File: src/rtl/sa_multi_stream_gen_pkg.sv
// Shared types and helpers for the multi-channel SA bitstream generator.
package sa_multi_stream_gen_pkg;

    typedef enum logic {
        StIdle,
        StRun
    } state_e;

    localparam int unsigned DEF_N  = 7;
    localparam int unsigned L_HALF = 1 << (DEF_N - 1);

    // Accumulator start value for channel c; mode 1 staggers channels evenly around the ring.
    function automatic int unsigned sa_phase_init(int unsigned c, int unsigned n,
                                                  int unsigned ch, int unsigned mode);
        int unsigned l;
        l = 1 << n;
        if (mode == 0) begin
            return l / 2;
        end
        return (l / 2 + (c * l) / ch) % l;
    endfunction

endpackage

File: src/rtl/sa_multi_stream_gen_if.sv
// Beat bus from the SA generator to the decompressor datapath.
interface sa_multi_stream_gen_if #(
    parameter int unsigned N  = 7,
    parameter int unsigned CH = 4
) ();

    logic          bs_valid;
    logic          bs_ready;
    logic [CH-1:0] bs_bits;
    logic          bs_last;
    logic [N-1:0]  bs_idx;

    modport master (
        output bs_valid,
        output bs_bits,
        output bs_last,
        output bs_idx,
        input  bs_ready
    );

    modport slave (
        input  bs_valid,
        input  bs_bits,
        input  bs_last,
        input  bs_idx,
        output bs_ready
    );

endinterface

File: src/rtl/sa_multi_stream_gen_channel.sv
// One SA channel: k register plus overflow accumulator; the carry is the stochastic bit.
module sa_multi_stream_gen_channel #(
    parameter int unsigned N = 7
) (
    input  logic         clk,
    input  logic         rst_n,
    input  logic         load,
    input  logic         reinit,
    input  logic         advance,
    input  logic [N-1:0] k,
    input  logic [N-1:0] init_val,
    output logic         carry
);

    localparam logic [N-1:0] AccRst = {1'b1, {(N - 1){1'b0}}};

    logic [N-1:0] acc_q;
    logic [N-1:0] k_q;
    logic [N:0]   sum;

    assign sum   = {1'b0, acc_q} + {1'b0, k_q};
    assign carry = sum[N];

    // Reinit (abort) outranks a same-cycle load or advance.
    always_ff @(posedge clk or negedge rst_n) begin
        if (!rst_n) begin
            acc_q <= AccRst;
            k_q   <= '0;
        end else if (reinit) begin
            acc_q <= init_val;
        end else if (load) begin
            k_q   <= k;
            acc_q <= init_val;
        end else if (advance) begin
            acc_q <= sum[N-1:0];
        end
    end

endmodule

File: src/rtl/sa_multi_stream_gen.sv
// Multi-channel streaming-accurate bitstream generator: CH channels share one beat index.
module sa_multi_stream_gen
    import sa_multi_stream_gen_pkg::*;
#(
    parameter int unsigned N          = 7,
    parameter int unsigned CH         = 4,
    parameter int unsigned PHASE_MODE = 0
) (
    input  logic                 clk,
    input  logic                 rst_n,
    input  logic                 cfg_valid,
    output logic                 cfg_ready,
    input  logic [CH*N-1:0]      cfg_k,
    input  logic [N:0]           cfg_len,
    input  logic                 abort,
    sa_multi_stream_gen_if.master bs,
    output logic                 busy
);

    localparam logic [N:0] LenFull = {1'b1, {N{1'b0}}};

    state_e        state_q;
    logic [N:0]    len_q;
    logic [N-1:0]  idx_q;
    logic [N:0]    len_eff;
    logic [CH-1:0] raw_bits;
    logic          run;
    logic          last;
    logic          load;
    logic          advance;

    assign run     = (state_q == StRun);
    assign last    = ({1'b0, idx_q} == (len_q - 1'b1));
    assign load    = cfg_valid & ~run & ~abort;
    assign advance = run & bs.bs_ready & ~abort;
    assign len_eff = (cfg_len == '0 || cfg_len > LenFull) ? LenFull : cfg_len;

    for (genvar c = 0; c < CH; c++) begin : g_ch
        localparam logic [N-1:0] Init = N'(sa_phase_init(c, N, CH, PHASE_MODE));

        sa_multi_stream_gen_channel #(
            .N (N)
        ) u_channel (
            .clk      (clk),
            .rst_n    (rst_n),
            .load     (load),
            .reinit   (abort),
            .advance  (advance),
            .k        (cfg_k[c*N +: N]),
            .init_val (Init),
            .carry    (raw_bits[c])
        );
    end

    always_ff @(posedge clk or negedge rst_n) begin
        if (!rst_n) begin
            state_q <= StIdle;
            len_q   <= LenFull;
            idx_q   <= '0;
        end else if (abort) begin
            state_q <= StIdle;
            idx_q   <= '0;
        end else begin
            unique case (state_q)
                StIdle: begin
                    if (cfg_valid) begin
                        len_q   <= len_eff;
                        idx_q   <= '0;
                        state_q <= StRun;
                    end
                end
                StRun: begin
                    if (bs.bs_ready) begin
                        if (last) begin
                            idx_q   <= '0;
                            state_q <= StIdle;
                        end else begin
                            idx_q <= idx_q + 1'b1;
                        end
                    end
                end
                default: state_q <= StIdle;
            endcase
        end
    end

    // Bus fields are zeroed whenever no beat is offered.
    assign bs.bs_valid = run;
    assign bs.bs_bits  = run ? raw_bits : '0;
    assign bs.bs_last  = run & last;
    assign bs.bs_idx   = run ? idx_q : '0;
    assign cfg_ready   = ~run;
    assign busy        = run;

endmodule

File: src/flat_wrapper.sv
// flat-port wrapper written by rule: the top's interface ports become plain ports
module sa_multi_stream_gen_flat import sa_multi_stream_gen_pkg::*;
#(
    parameter int unsigned N          = 7,
    parameter int unsigned CH         = 4,
    parameter int unsigned PHASE_MODE = 0
)
  (clk, rst_n, cfg_valid, cfg_ready, cfg_k, cfg_len, abort, busy, bs_bs_valid, bs_bs_bits, bs_bs_last, bs_bs_idx, bs_bs_ready);
  sa_multi_stream_gen_if #(.N(N), .CH(CH)) bs_i ();
  input  logic clk;
  input  logic rst_n;
  input  logic cfg_valid;
  output logic cfg_ready;
  input  logic [CH*N-1:0] cfg_k;
  input  logic [N:0] cfg_len;
  input  logic abort;
  output logic busy;
  output wire logic [$bits(bs_i.bs_valid)-1:0] bs_bs_valid;
  output wire logic [$bits(bs_i.bs_bits)-1:0] bs_bs_bits;
  output wire logic [$bits(bs_i.bs_last)-1:0] bs_bs_last;
  output wire logic [$bits(bs_i.bs_idx)-1:0] bs_bs_idx;
  input wire logic [$bits(bs_i.bs_ready)-1:0] bs_bs_ready;
  assign bs_bs_valid = bs_i.bs_valid;
  assign bs_bs_bits = bs_i.bs_bits;
  assign bs_bs_last = bs_i.bs_last;
  assign bs_bs_idx = bs_i.bs_idx;
  assign bs_i.bs_ready = bs_bs_ready;
  sa_multi_stream_gen #(.N(N), .CH(CH), .PHASE_MODE(PHASE_MODE)) u_core (.clk(clk), .rst_n(rst_n), .cfg_valid(cfg_valid), .cfg_ready(cfg_ready), .cfg_k(cfg_k), .cfg_len(cfg_len), .abort(abort), .bs(bs_i), .busy(busy));
endmodule
File: config.mk
export PLATFORM = ihp-sg13g2
export DESIGN_NAME = sa_multi_stream_gen_flat
export DESIGN_NICKNAME = d
export VERILOG_FILES = /design/src/rtl/sa_multi_stream_gen_pkg.sv /design/src/rtl/sa_multi_stream_gen_if.sv /design/src/rtl/sa_multi_stream_gen_channel.sv /design/src/rtl/sa_multi_stream_gen.sv /design/src/flat_wrapper.sv
export SDC_FILE = /design/constraint.sdc
export NUM_CORES = 1
export LEC_CHECK = 0
export BUFFER_PORTS_ARGS = -buffer_cell sg13g2_buf_2
export CORE_ASPECT_RATIO = 0.7
export CORE_MARGIN = 18
export CORE_UTILIZATION = 35
export CTS_CLUSTER_DIAMETER = 60
export DETAILED_ROUTE_END_ITERATION = 10
export GPL_TIMING_DRIVEN = 0
export PLACE_DENSITY = 0.5
export SYNTH_ARGS = -nofsm -noshare
export SYNTH_HDL_FRONTEND = slang
export SYNTH_HIERARCHICAL = 1
export SYNTH_SLANG_ARGS = --single-unit
File: constraint.sdc
create_clock -name clk -period 4.55 [get_ports clk]
set_input_delay 0.91 -clock clk [delete_from_list [all_inputs] [get_ports clk]]
set_output_delay 0.91 -clock clk [all_outputs]
set_load 0.05 [all_outputs]
==> impl_metrics.env, run 1 <==
export IMPL_multiInputGateArea_sq_um=4650
export IMPL_ff2ff_path_depth=9
export IMPL_gp_congestion=0.4992
export IMPL_hp_start="u_core/len_q[6]"
export IMPL_start_util=0.3561
export IMPL_worstHoldPathCells=1
export IMPL_fp_dieW_microns=222.3
export IMPL_min_path_type="register to register"
export IMPL_avgSynthCellArea_sq_um=15.07
export IMPL_max_clock_path_buffers=2
export IMPL_r2r_end="u_core/g_ch[0].u_channel/acc_q[6]"
export IMPL_cts_tree="done"
export IMPL_crit_required_ns=3.64
export IMPL_cts_hold_fix_buffers=0
export IMPL_wl_microns=17190
export IMPL_syn_inst=564
export IMPL_synthDistinctLibCells=32
export IMPL_slew_viol_final=0
export IMPL_tap_cells=0
export IMPL_fmax_mhz=353.7
export IMPL_fp_dieArea_sq_um=36990
export IMPL_dr_wl_metal3_microns=8107
export IMPL_final_nets=737
export IMPL_rsz0062_at_grt="no"
export IMPL_path_class="register to primary output"
export IMPL_period_share=0.6214
export IMPL_clock_sinks=72
export IMPL_dp_hpwl_microns=13200
export IMPL_routed_via_density=6.111
export IMPL_max_cap_violations=0
export IMPL_clk_latency_ns=0.30
export IMPL_firstDrtPassIters=4
export IMPL_clkTransAtPathRegs_ns=0.03
export IMPL_fin_crit_ns=2.827
export IMPL_vias=4290
export IMPL_cp_start_kind="register"
export IMPL_drv_fanout=1
export IMPL_synth_top_area_cell="dfrbpq_1"
export IMPL_violations="fanout limit"
export IMPL_h_tree_depth=4
export IMPL_drtAntennaViolNets=0
export IMPL_postCtsSetupBuffers=0
export IMPL_peakVddDrop_mv=2.837
export IMPL_area_growth_pct=20.15
export IMPL_hold_viol=0
export IMPL_drive_above_1_share=0.1211
export IMPL_syn_area_sq_um=8502
export IMPL_wl_per_cell_microns=24.48
export IMPL_grt_first_pass_wirelength_microns=27660
export IMPL_n_fill_cell=1475
export IMPL_final_common_cell="o21ai_1"
export IMPL_maxSlewHeadroom=0.8672
export IMPL_reg2reg_slack_ns=2.78
export IMPL_worst_pin_slew_ns=0.3330
export IMPL_row_count=34
export IMPL_pwr_density_cell_nw_per_um2=215.4
export IMPL_setup_tns_ns=0
export IMPL_top_layer="Metal4"
export IMPL_grt_pass1_vias=4490
export IMPL_critPathArrivalTime_ns=1.92
export IMPL_fin_worst_skew_ns=0.007419
export IMPL_yosys_warnings=8
export IMPL_holdWs_ns=0.3322
export IMPL_antenna_found_initial=0
export IMPL_numCtsBuffers=17
export IMPL_placed_cells=677
export IMPL_core_sq_um=23870
export IMPL_routedLengthmetal2_microns=8888
export IMPL_most_common_layout_cells="73 x o21ai_1, 72 x dfrbpq_1, 58 x nand2_1"
export IMPL_instances_no_fill=702
export IMPL_io_pins=56
export IMPL_metal4_length_microns=192
export IMPL_run_status="complete, but fails checks"
export IMPL_ys_seq_area_frac=0.4149
export IMPL_cts_root_buf="buf_8"
export IMPL_diodes=0
export IMPL_first_iter_violations=192
export IMPL_p_leak_uw=0.9069
export IMPL_end_kind="primary output"
export IMPL_grt_max_degree=17
export IMPL_setup_viol=0
export IMPL_path_max_fanout=5
export IMPL_yosys_top_cells_area="dfrbpq_1 41%, o21ai_1 7.8%, nand2_1 5.0%, mux2_1 4.5%, xnor2_1 3.4%"
export IMPL_hold_path_end="u_core/len_q[6]"
export IMPL_track_usage=0.06427
export IMPL_die_h_microns=166.4
export IMPL_synth_top_area_share=0.4149
export IMPL_ys_ff_latch=72
export IMPL_remaining_drc_errors=0
export IMPL_io_buffers=55
export IMPL_regArea_sq_um=3527
export IMPL_grt_ovfl_total=0
export IMPL_synth_ff_type="dfrbpq_1"
export IMPL_ctsResizeCount=0
export IMPL_timing_rr_start="u_core/bs.bs_valid"
==> how the worst max path moves through the flow <==
stage                                 endpoint  slack (ns)                             from
2_1_floorplan                    bs_bs_bits[0]        2.34  u_core/g_ch[0].u_channel/k_q[0]
3_3_place_gp                     bs_bs_bits[0]        2.04  u_core/g_ch[0].u_channel/k_q[0]
3_5_place_dp   u_core/g_ch[0].u_channel/k_q[0]        1.77                            abort
4_1_cts                          bs_bs_bits[0]        1.70  u_core/g_ch[0].u_channel/k_q[0]
5_1_grt                          bs_bs_bits[0]        1.49  u_core/g_ch[0].u_channel/k_q[0]
6_report                         bs_bs_bits[0]        1.72  u_core/g_ch[0].u_channel/k_q[0]
==> synth_stat cells, types with 16 or more instances <==
master / number
a21o_1: 22
a21oi_1: 29
and3_1: 16
buf_1: 19
dfrbpq_1: 72
inv_1: 29
mux2_1: 21
nand2_1: 58
nand3_1: 18
nand3b_1: 16
nor2_1: 36
nor3_1: 26
o21ai_1: 73
xnor2_1: 20
==> report_power, final <==
| group | internal, uW | total [uW] | switching [uW] |
|---|---|---|---|
| Combinational | 172 | 377 | 205 |
| Sequential | 984 | 1060 | 78.8 |
| Clock | 531 | 761 | 229 |
==> logic make-up (layout without fill, tap and decap cells) <==
group	after synthesis	in the layout	share of synthesized area
XOR/XNOR	33	33	0.05634
buffers and inverters	49	161	0.03649
other	2	28	0.001707
multiplexers	29	29	0.06359
AO/OA/AOI/OAI	136	136	0.1618
AND/OR/NAND/NOR	243	243	0.2653
flip-flops	72	72	0.4149
==> critical path, cell delays in order, from the launching register on <==
cell	delay (ns)
dfrbpq_1	0.21
a21o_1	0.15
a221oi_1	0.28
o21ai_1	0.20
a221oi_1	0.32
a21o_1	0.19
o21ai_1	0.05
and2_1	0.09
buf_2	0.13
==> state kept, by name, summed over array words and instances, names as in the netlist <==
name	cells
u_core/g_ch.u_channel/acc_q	28
u_core/g_ch.u_channel/k_q	28
u_core/len_q	8
u_core/idx_q	7
u_core/bs.bs_valid	1
==> per-stage QoR <==
step,util,total power (uW),setup slack (ns),instance area (sq um)
2_1_floorplan,-,1334,2.344,8691
3_3_place_gp,0.3849,1428,2.044,9190
3_5_place_dp,0.3947,1444,1.773,9422
4_1_cts,0.4279,2217,1.705,10220
5_1_grt,0.4279,2304,1.494,10220
6_report,0.4279,2201,1.723,10220
==> routing by layer <==
metal / up-vias / track usage
Metal1: 2286 / -
Metal2: 1958 / 0.1485
Metal3: 46 / 0.1116
Metal4: 0 / 0
Metal5: - / 0
==> cell type report <==
| class | count | share of cell area |
|---|---|---|
| multi-input cells | 441 | 0.4552 |
| flip-flops and latches | 72 | 0.3453 |
| clock buffers | 17 | 0.07336 |
| repair buffers | 87 | 0.07158 |
| tie cells | 28 | 0.01989 |
| inverters | 29 | 0.01545 |
| plain buffers | 20 | 0.01492 |
| clock inverters | 8 | 0.004263 |
Power figures use the tool's default switching activity.
==> run 2: changes to the inputs <==
--- a/config.mk
+++ b/config.mk
@@ -5,6 +5,7 @@
 export SDC_FILE = /design/constraint.sdc
 export NUM_CORES = 1
 export LEC_CHECK = 0
+export ABC_AREA = 1
 export BUFFER_PORTS_ARGS = -buffer_cell sg13g2_buf_2
 export CORE_ASPECT_RATIO = 0.7
 export CORE_MARGIN = 18
@@ -12,7 +13,7 @@
 export CTS_CLUSTER_DIAMETER = 60
 export DETAILED_ROUTE_END_ITERATION = 10
 export GPL_TIMING_DRIVEN = 0
-export PLACE_DENSITY = 0.5
+export PLACE_DENSITY = 0.53
 export SYNTH_ARGS = -nofsm -noshare
 export SYNTH_HDL_FRONTEND = slang
 export SYNTH_HIERARCHICAL = 1
==> constraint.sdc (replaced) <==
create_clock -name clk -period 2.5 [get_ports clk]
set_input_delay 0.5 -clock clk [delete_from_list [all_inputs] [get_ports clk]]
set_output_delay 0.5 -clock clk [all_outputs]
set_load 0.05 [all_outputs]
==> run 2 against run 1 <==
  * The run still ends with fanout limit unresolved
  * Die area down 7.8%
  * Clock skew down 0.0038 ns
  * Sequential cell count unchanged
  * Power up 120%
  * Synthesized area down 9.6%
  * First-iteration DRC count down 29%
  * Global-route usage down 0.51 points
  * Clock-buffer cell count unchanged
  * Setup slack worse by 1.4 ns
  * Sequential share of layout area up 3.2 points
  * Combinational power rose to 3.3 times the previous value
==> impl_metrics.env, run 2 <==
export IMPL_avgSynthCellArea_sq_um=15.43
export IMPL_cp_start_kind="input port"
export IMPL_h_tree_depth=4
export IMPL_maxSlewHeadroom=0.8969
export IMPL_wl_per_cell_microns=22.63
export IMPL_max_cap_violations=0
export IMPL_fp_dieW_microns=213.1
export IMPL_start_util=0.3596
export IMPL_peakVddDrop_mv=6.852
export IMPL_end_kind="register"
export IMPL_cpMaxStageDelayCell="buf_1"
export IMPL_fin_area_sq_um=9346
export IMPL_run_status="complete, but fails checks"
export IMPL_violations="fanout limit"
export IMPL_r2r_end="u_core/g_ch[0].u_channel/acc_q[6]"
export IMPL_cp_cell_sequence="buf_2, buf_1, nor3_2, buf_1, buf_1, nor2_2, buf_1, inv_1, nor2_1, buf_2, buf_1, a21oi_1, nand2_1, nand2_1"
export IMPL_fp_dieArea_sq_um=34090
export IMPL_wl_microns=14240
export IMPL_numCtsBuffers=17
export IMPL_firstDrtPassIters=4
export IMPL_synth_top_area_share=0.4590
export IMPL_cts_root_buf="buf_8"
export IMPL_tap_cells=0
export IMPL_syn_area_sq_um=7684
export IMPL_grt_ovfl_total=0
export IMPL_path_max_fanout=8
export IMPL_area_growth_pct=21.63
export IMPL_most_common_layout_cells="76 x nand2_1, 72 x dfrbpq_1, 60 x inv_1"
export IMPL_timing_rr_start="u_core/bs.bs_valid"
export IMPL_setup_viol=0
export IMPL_fmax_mhz=451.8
export IMPL_grt_pass1_vias=3688
export IMPL_cts_tree="done"
export IMPL_ctsResizeCount=0
export IMPL_routed_via_density=5.525
export IMPL_hold_viol=0
export IMPL_reg2reg_slack_ns=0.51
export IMPL_synth_top_area_cell="dfrbpq_1"
export IMPL_ys_seq_area_frac=0.4590
export IMPL_hold_path_end="u_core/g_ch[3].u_channel/acc_q[0]"
export IMPL_ff2ff_path_depth=13
export IMPL_regArea_sq_um=3527
export IMPL_track_usage=0.05913
export IMPL_die_h_microns=160.0
export IMPL_top_regs="u_core/g_ch.u_channel/acc_q x28, u_core/g_ch.u_channel/k_q x28, u_core/len_q x8"
export IMPL_final_util=0.4374
export IMPL_gp_congestion=0.4617
export IMPL_postPlaceCellArea_sq_um=8553
export IMPL_hp_start="u_core/g_ch[3].u_channel/acc_q[0]"
export IMPL_grt_first_pass_wirelength_microns=22910
export IMPL_holdWs_ns=0.3092
export IMPL_max_stage_delay_ns=0.26
export IMPL_first_iter_violations=137
export IMPL_crit_top_cell="buf_1"
export IMPL_core_sq_um=21370
export IMPL_drtAntennaViolNets=0
export IMPL_n_fill_cell=1312
export IMPL_final_common_cell="nand2_1"
export IMPL_period_share=0.8854
export IMPL_drv_fanout=1
export IMPL_syn_inst=498
export IMPL_dp_hpwl_microns=11110
export IMPL_postCtsSetupBuffers=0
export IMPL_synthTopCellsByCount="76 x nand2_1, 72 x dfrbpq_1, 52 x inv_1"
export IMPL_max_clock_path_buffers=2
export IMPL_clk_latency_ns=0.30
export IMPL_p_leak_uw=0.8054
export IMPL_multiInputGateArea_sq_um=3741
export IMPL_remaining_drc_errors=0
export IMPL_worst_pin_slew_ns=0.2585
export IMPL_rsz0062_at_grt="no"
export IMPL_drive_above_1_share=0.2210
export IMPL_crit_required_ns=2.68
export IMPL_yosys_warnings=8
export IMPL_fin_worst_skew_ns=0.003581
export IMPL_instances_no_fill=629
export IMPL_fin_crit_ns=2.214
export IMPL_final_nets=664
export IMPL_cts_hold_fix_buffers=0
export IMPL_worstHoldPathCells=2
export IMPL_min_path_type="register to register"
export IMPL_diodes=0
export IMPL_critPathArrivalTime_ns=2.39
export IMPL_synth_ff_type="dfrbpq_1"
export IMPL_yosys_top_cells_area="dfrbpq_1 46%, nand2_1 7.2%, o21ai_1 5.5%, nand2_2 5.4%, a21oi_1 5.1%"
export IMPL_io_buffers=55
export IMPL_yosysMostFrequentCell="nand2_1"
export IMPL_vias=3475
export IMPL_placed_cells=604
export IMPL_clkTransAtPathRegs_ns=0.03
export IMPL_ys_ff_latch=72
export IMPL_antenna_found_initial=0
export IMPL_io_pins=56
export IMPL_synthDistinctLibCells=30
export IMPL_pwr_density_cell_nw_per_um2=511.2
export IMPL_row_count=32
export IMPL_path_class="input port to register"
export IMPL_p_total_uw=4778
export IMPL_slew_viol_final=0
export IMPL_grt_max_degree=17
export IMPL_clock_sinks=72
-- run 2: cell types whose count changed after synthesis, moves of 14 or more --
| cell | previous run | this run |
|---|---|---|
| a21oi_1 | 29 | 43 |
| and3_1 | 16 | 0 |
| inv_1 | 29 | 52 |
| nand2_1 | 58 | 76 |
| nand2_2 | 0 | 38 |
| nand3b_1 | 16 | 0 |
| nor2_1 | 36 | 17 |
| nor3_1 | 26 | 3 |
| o21ai_1 | 73 | 47 |
-- run 2: power breakdown --
part / switching, uW / internal, uW
Combinational: 677 / 559
Clock: 406 / 966
Sequential: 178 / 1990
-- run 2: metal layers --
| layer | vias up | GRT usage | share of wire | routed length (microns) |
|---|---|---|---|---|
| Metal4 | 0 | 0 | 0.0068 | 97 |
| Metal1 | 1911 | - | - | - |
| Metal2 | 1539 | 0.1436 | 0.55 | 7769 |
| Metal5 | - | 0 | 0 | 0 |
| Metal3 | 25 | 0.09754 | 0.45 | 6367 |
-- run 2: cell families after synthesis --
kind of cell / after synthesis / synth area share
other: 2 / 0.001889
AO/OA/AOI/OAI: 112 / 0.1412
buffers and inverters: 64 / 0.05219
XOR/XNOR: 43 / 0.08123
multiplexers: 24 / 0.05762
flip-flops: 72 / 0.4590
AND/OR/NAND/NOR: 181 / 0.2069
-- run 2: worst max-delay path by stage --
| stage | slack [ns] | cells after the start | to | from |
|---|---|---|---|---|
| finish | 0.29 | 14 | u_core/g_ch[0].u_channel/acc_q[6] | abort |
| global placement | 0.27 | 9 | u_core/g_ch[1].u_channel/acc_q[6] | abort |
| CTS | 0.23 | 13 | u_core/g_ch[1].u_channel/acc_q[4] | abort |
| global route | 0.06 | 14 | u_core/g_ch[0].u_channel/acc_q[6] | abort |
| detailed placement | -0.07 | 14 | u_core/g_ch[0].u_channel/acc_q[6] | abort |
| floorplan | 0.86 | 9 | u_core/g_ch[0].u_channel/acc_q[6] | cfg_valid |
-- run 2: critical path, delay by kind of cell --
family / cells / cell delay (ns)
AO/OA/AOI/OAI: 1 / 0.10
buffers and inverters: 8 / 1.33
AND/OR/NAND/NOR: 5 / 0.48
-- run 2: final cells by class --
class                      instances  area share
buffer                            12     0.01262
clock buffer                      17     0.08018
clock inverter                     8    0.004659
inverter                          52     0.03029
multi-input combinational        360      0.4003
sequential                        72      0.3774
tie                               28     0.02174
timing repair buffer              80     0.07280
-- run 2: stage by stage --
step,setup TNS (ns),setup WS [ns]
5_1_grt,0,0.05699
3_5_place_dp,-0.4295,-0.07324
6_report,0,0.2864
4_1_cts,0,0.2291
2_1_floorplan,0,0.8618
3_3_place_gp,0,0.2746
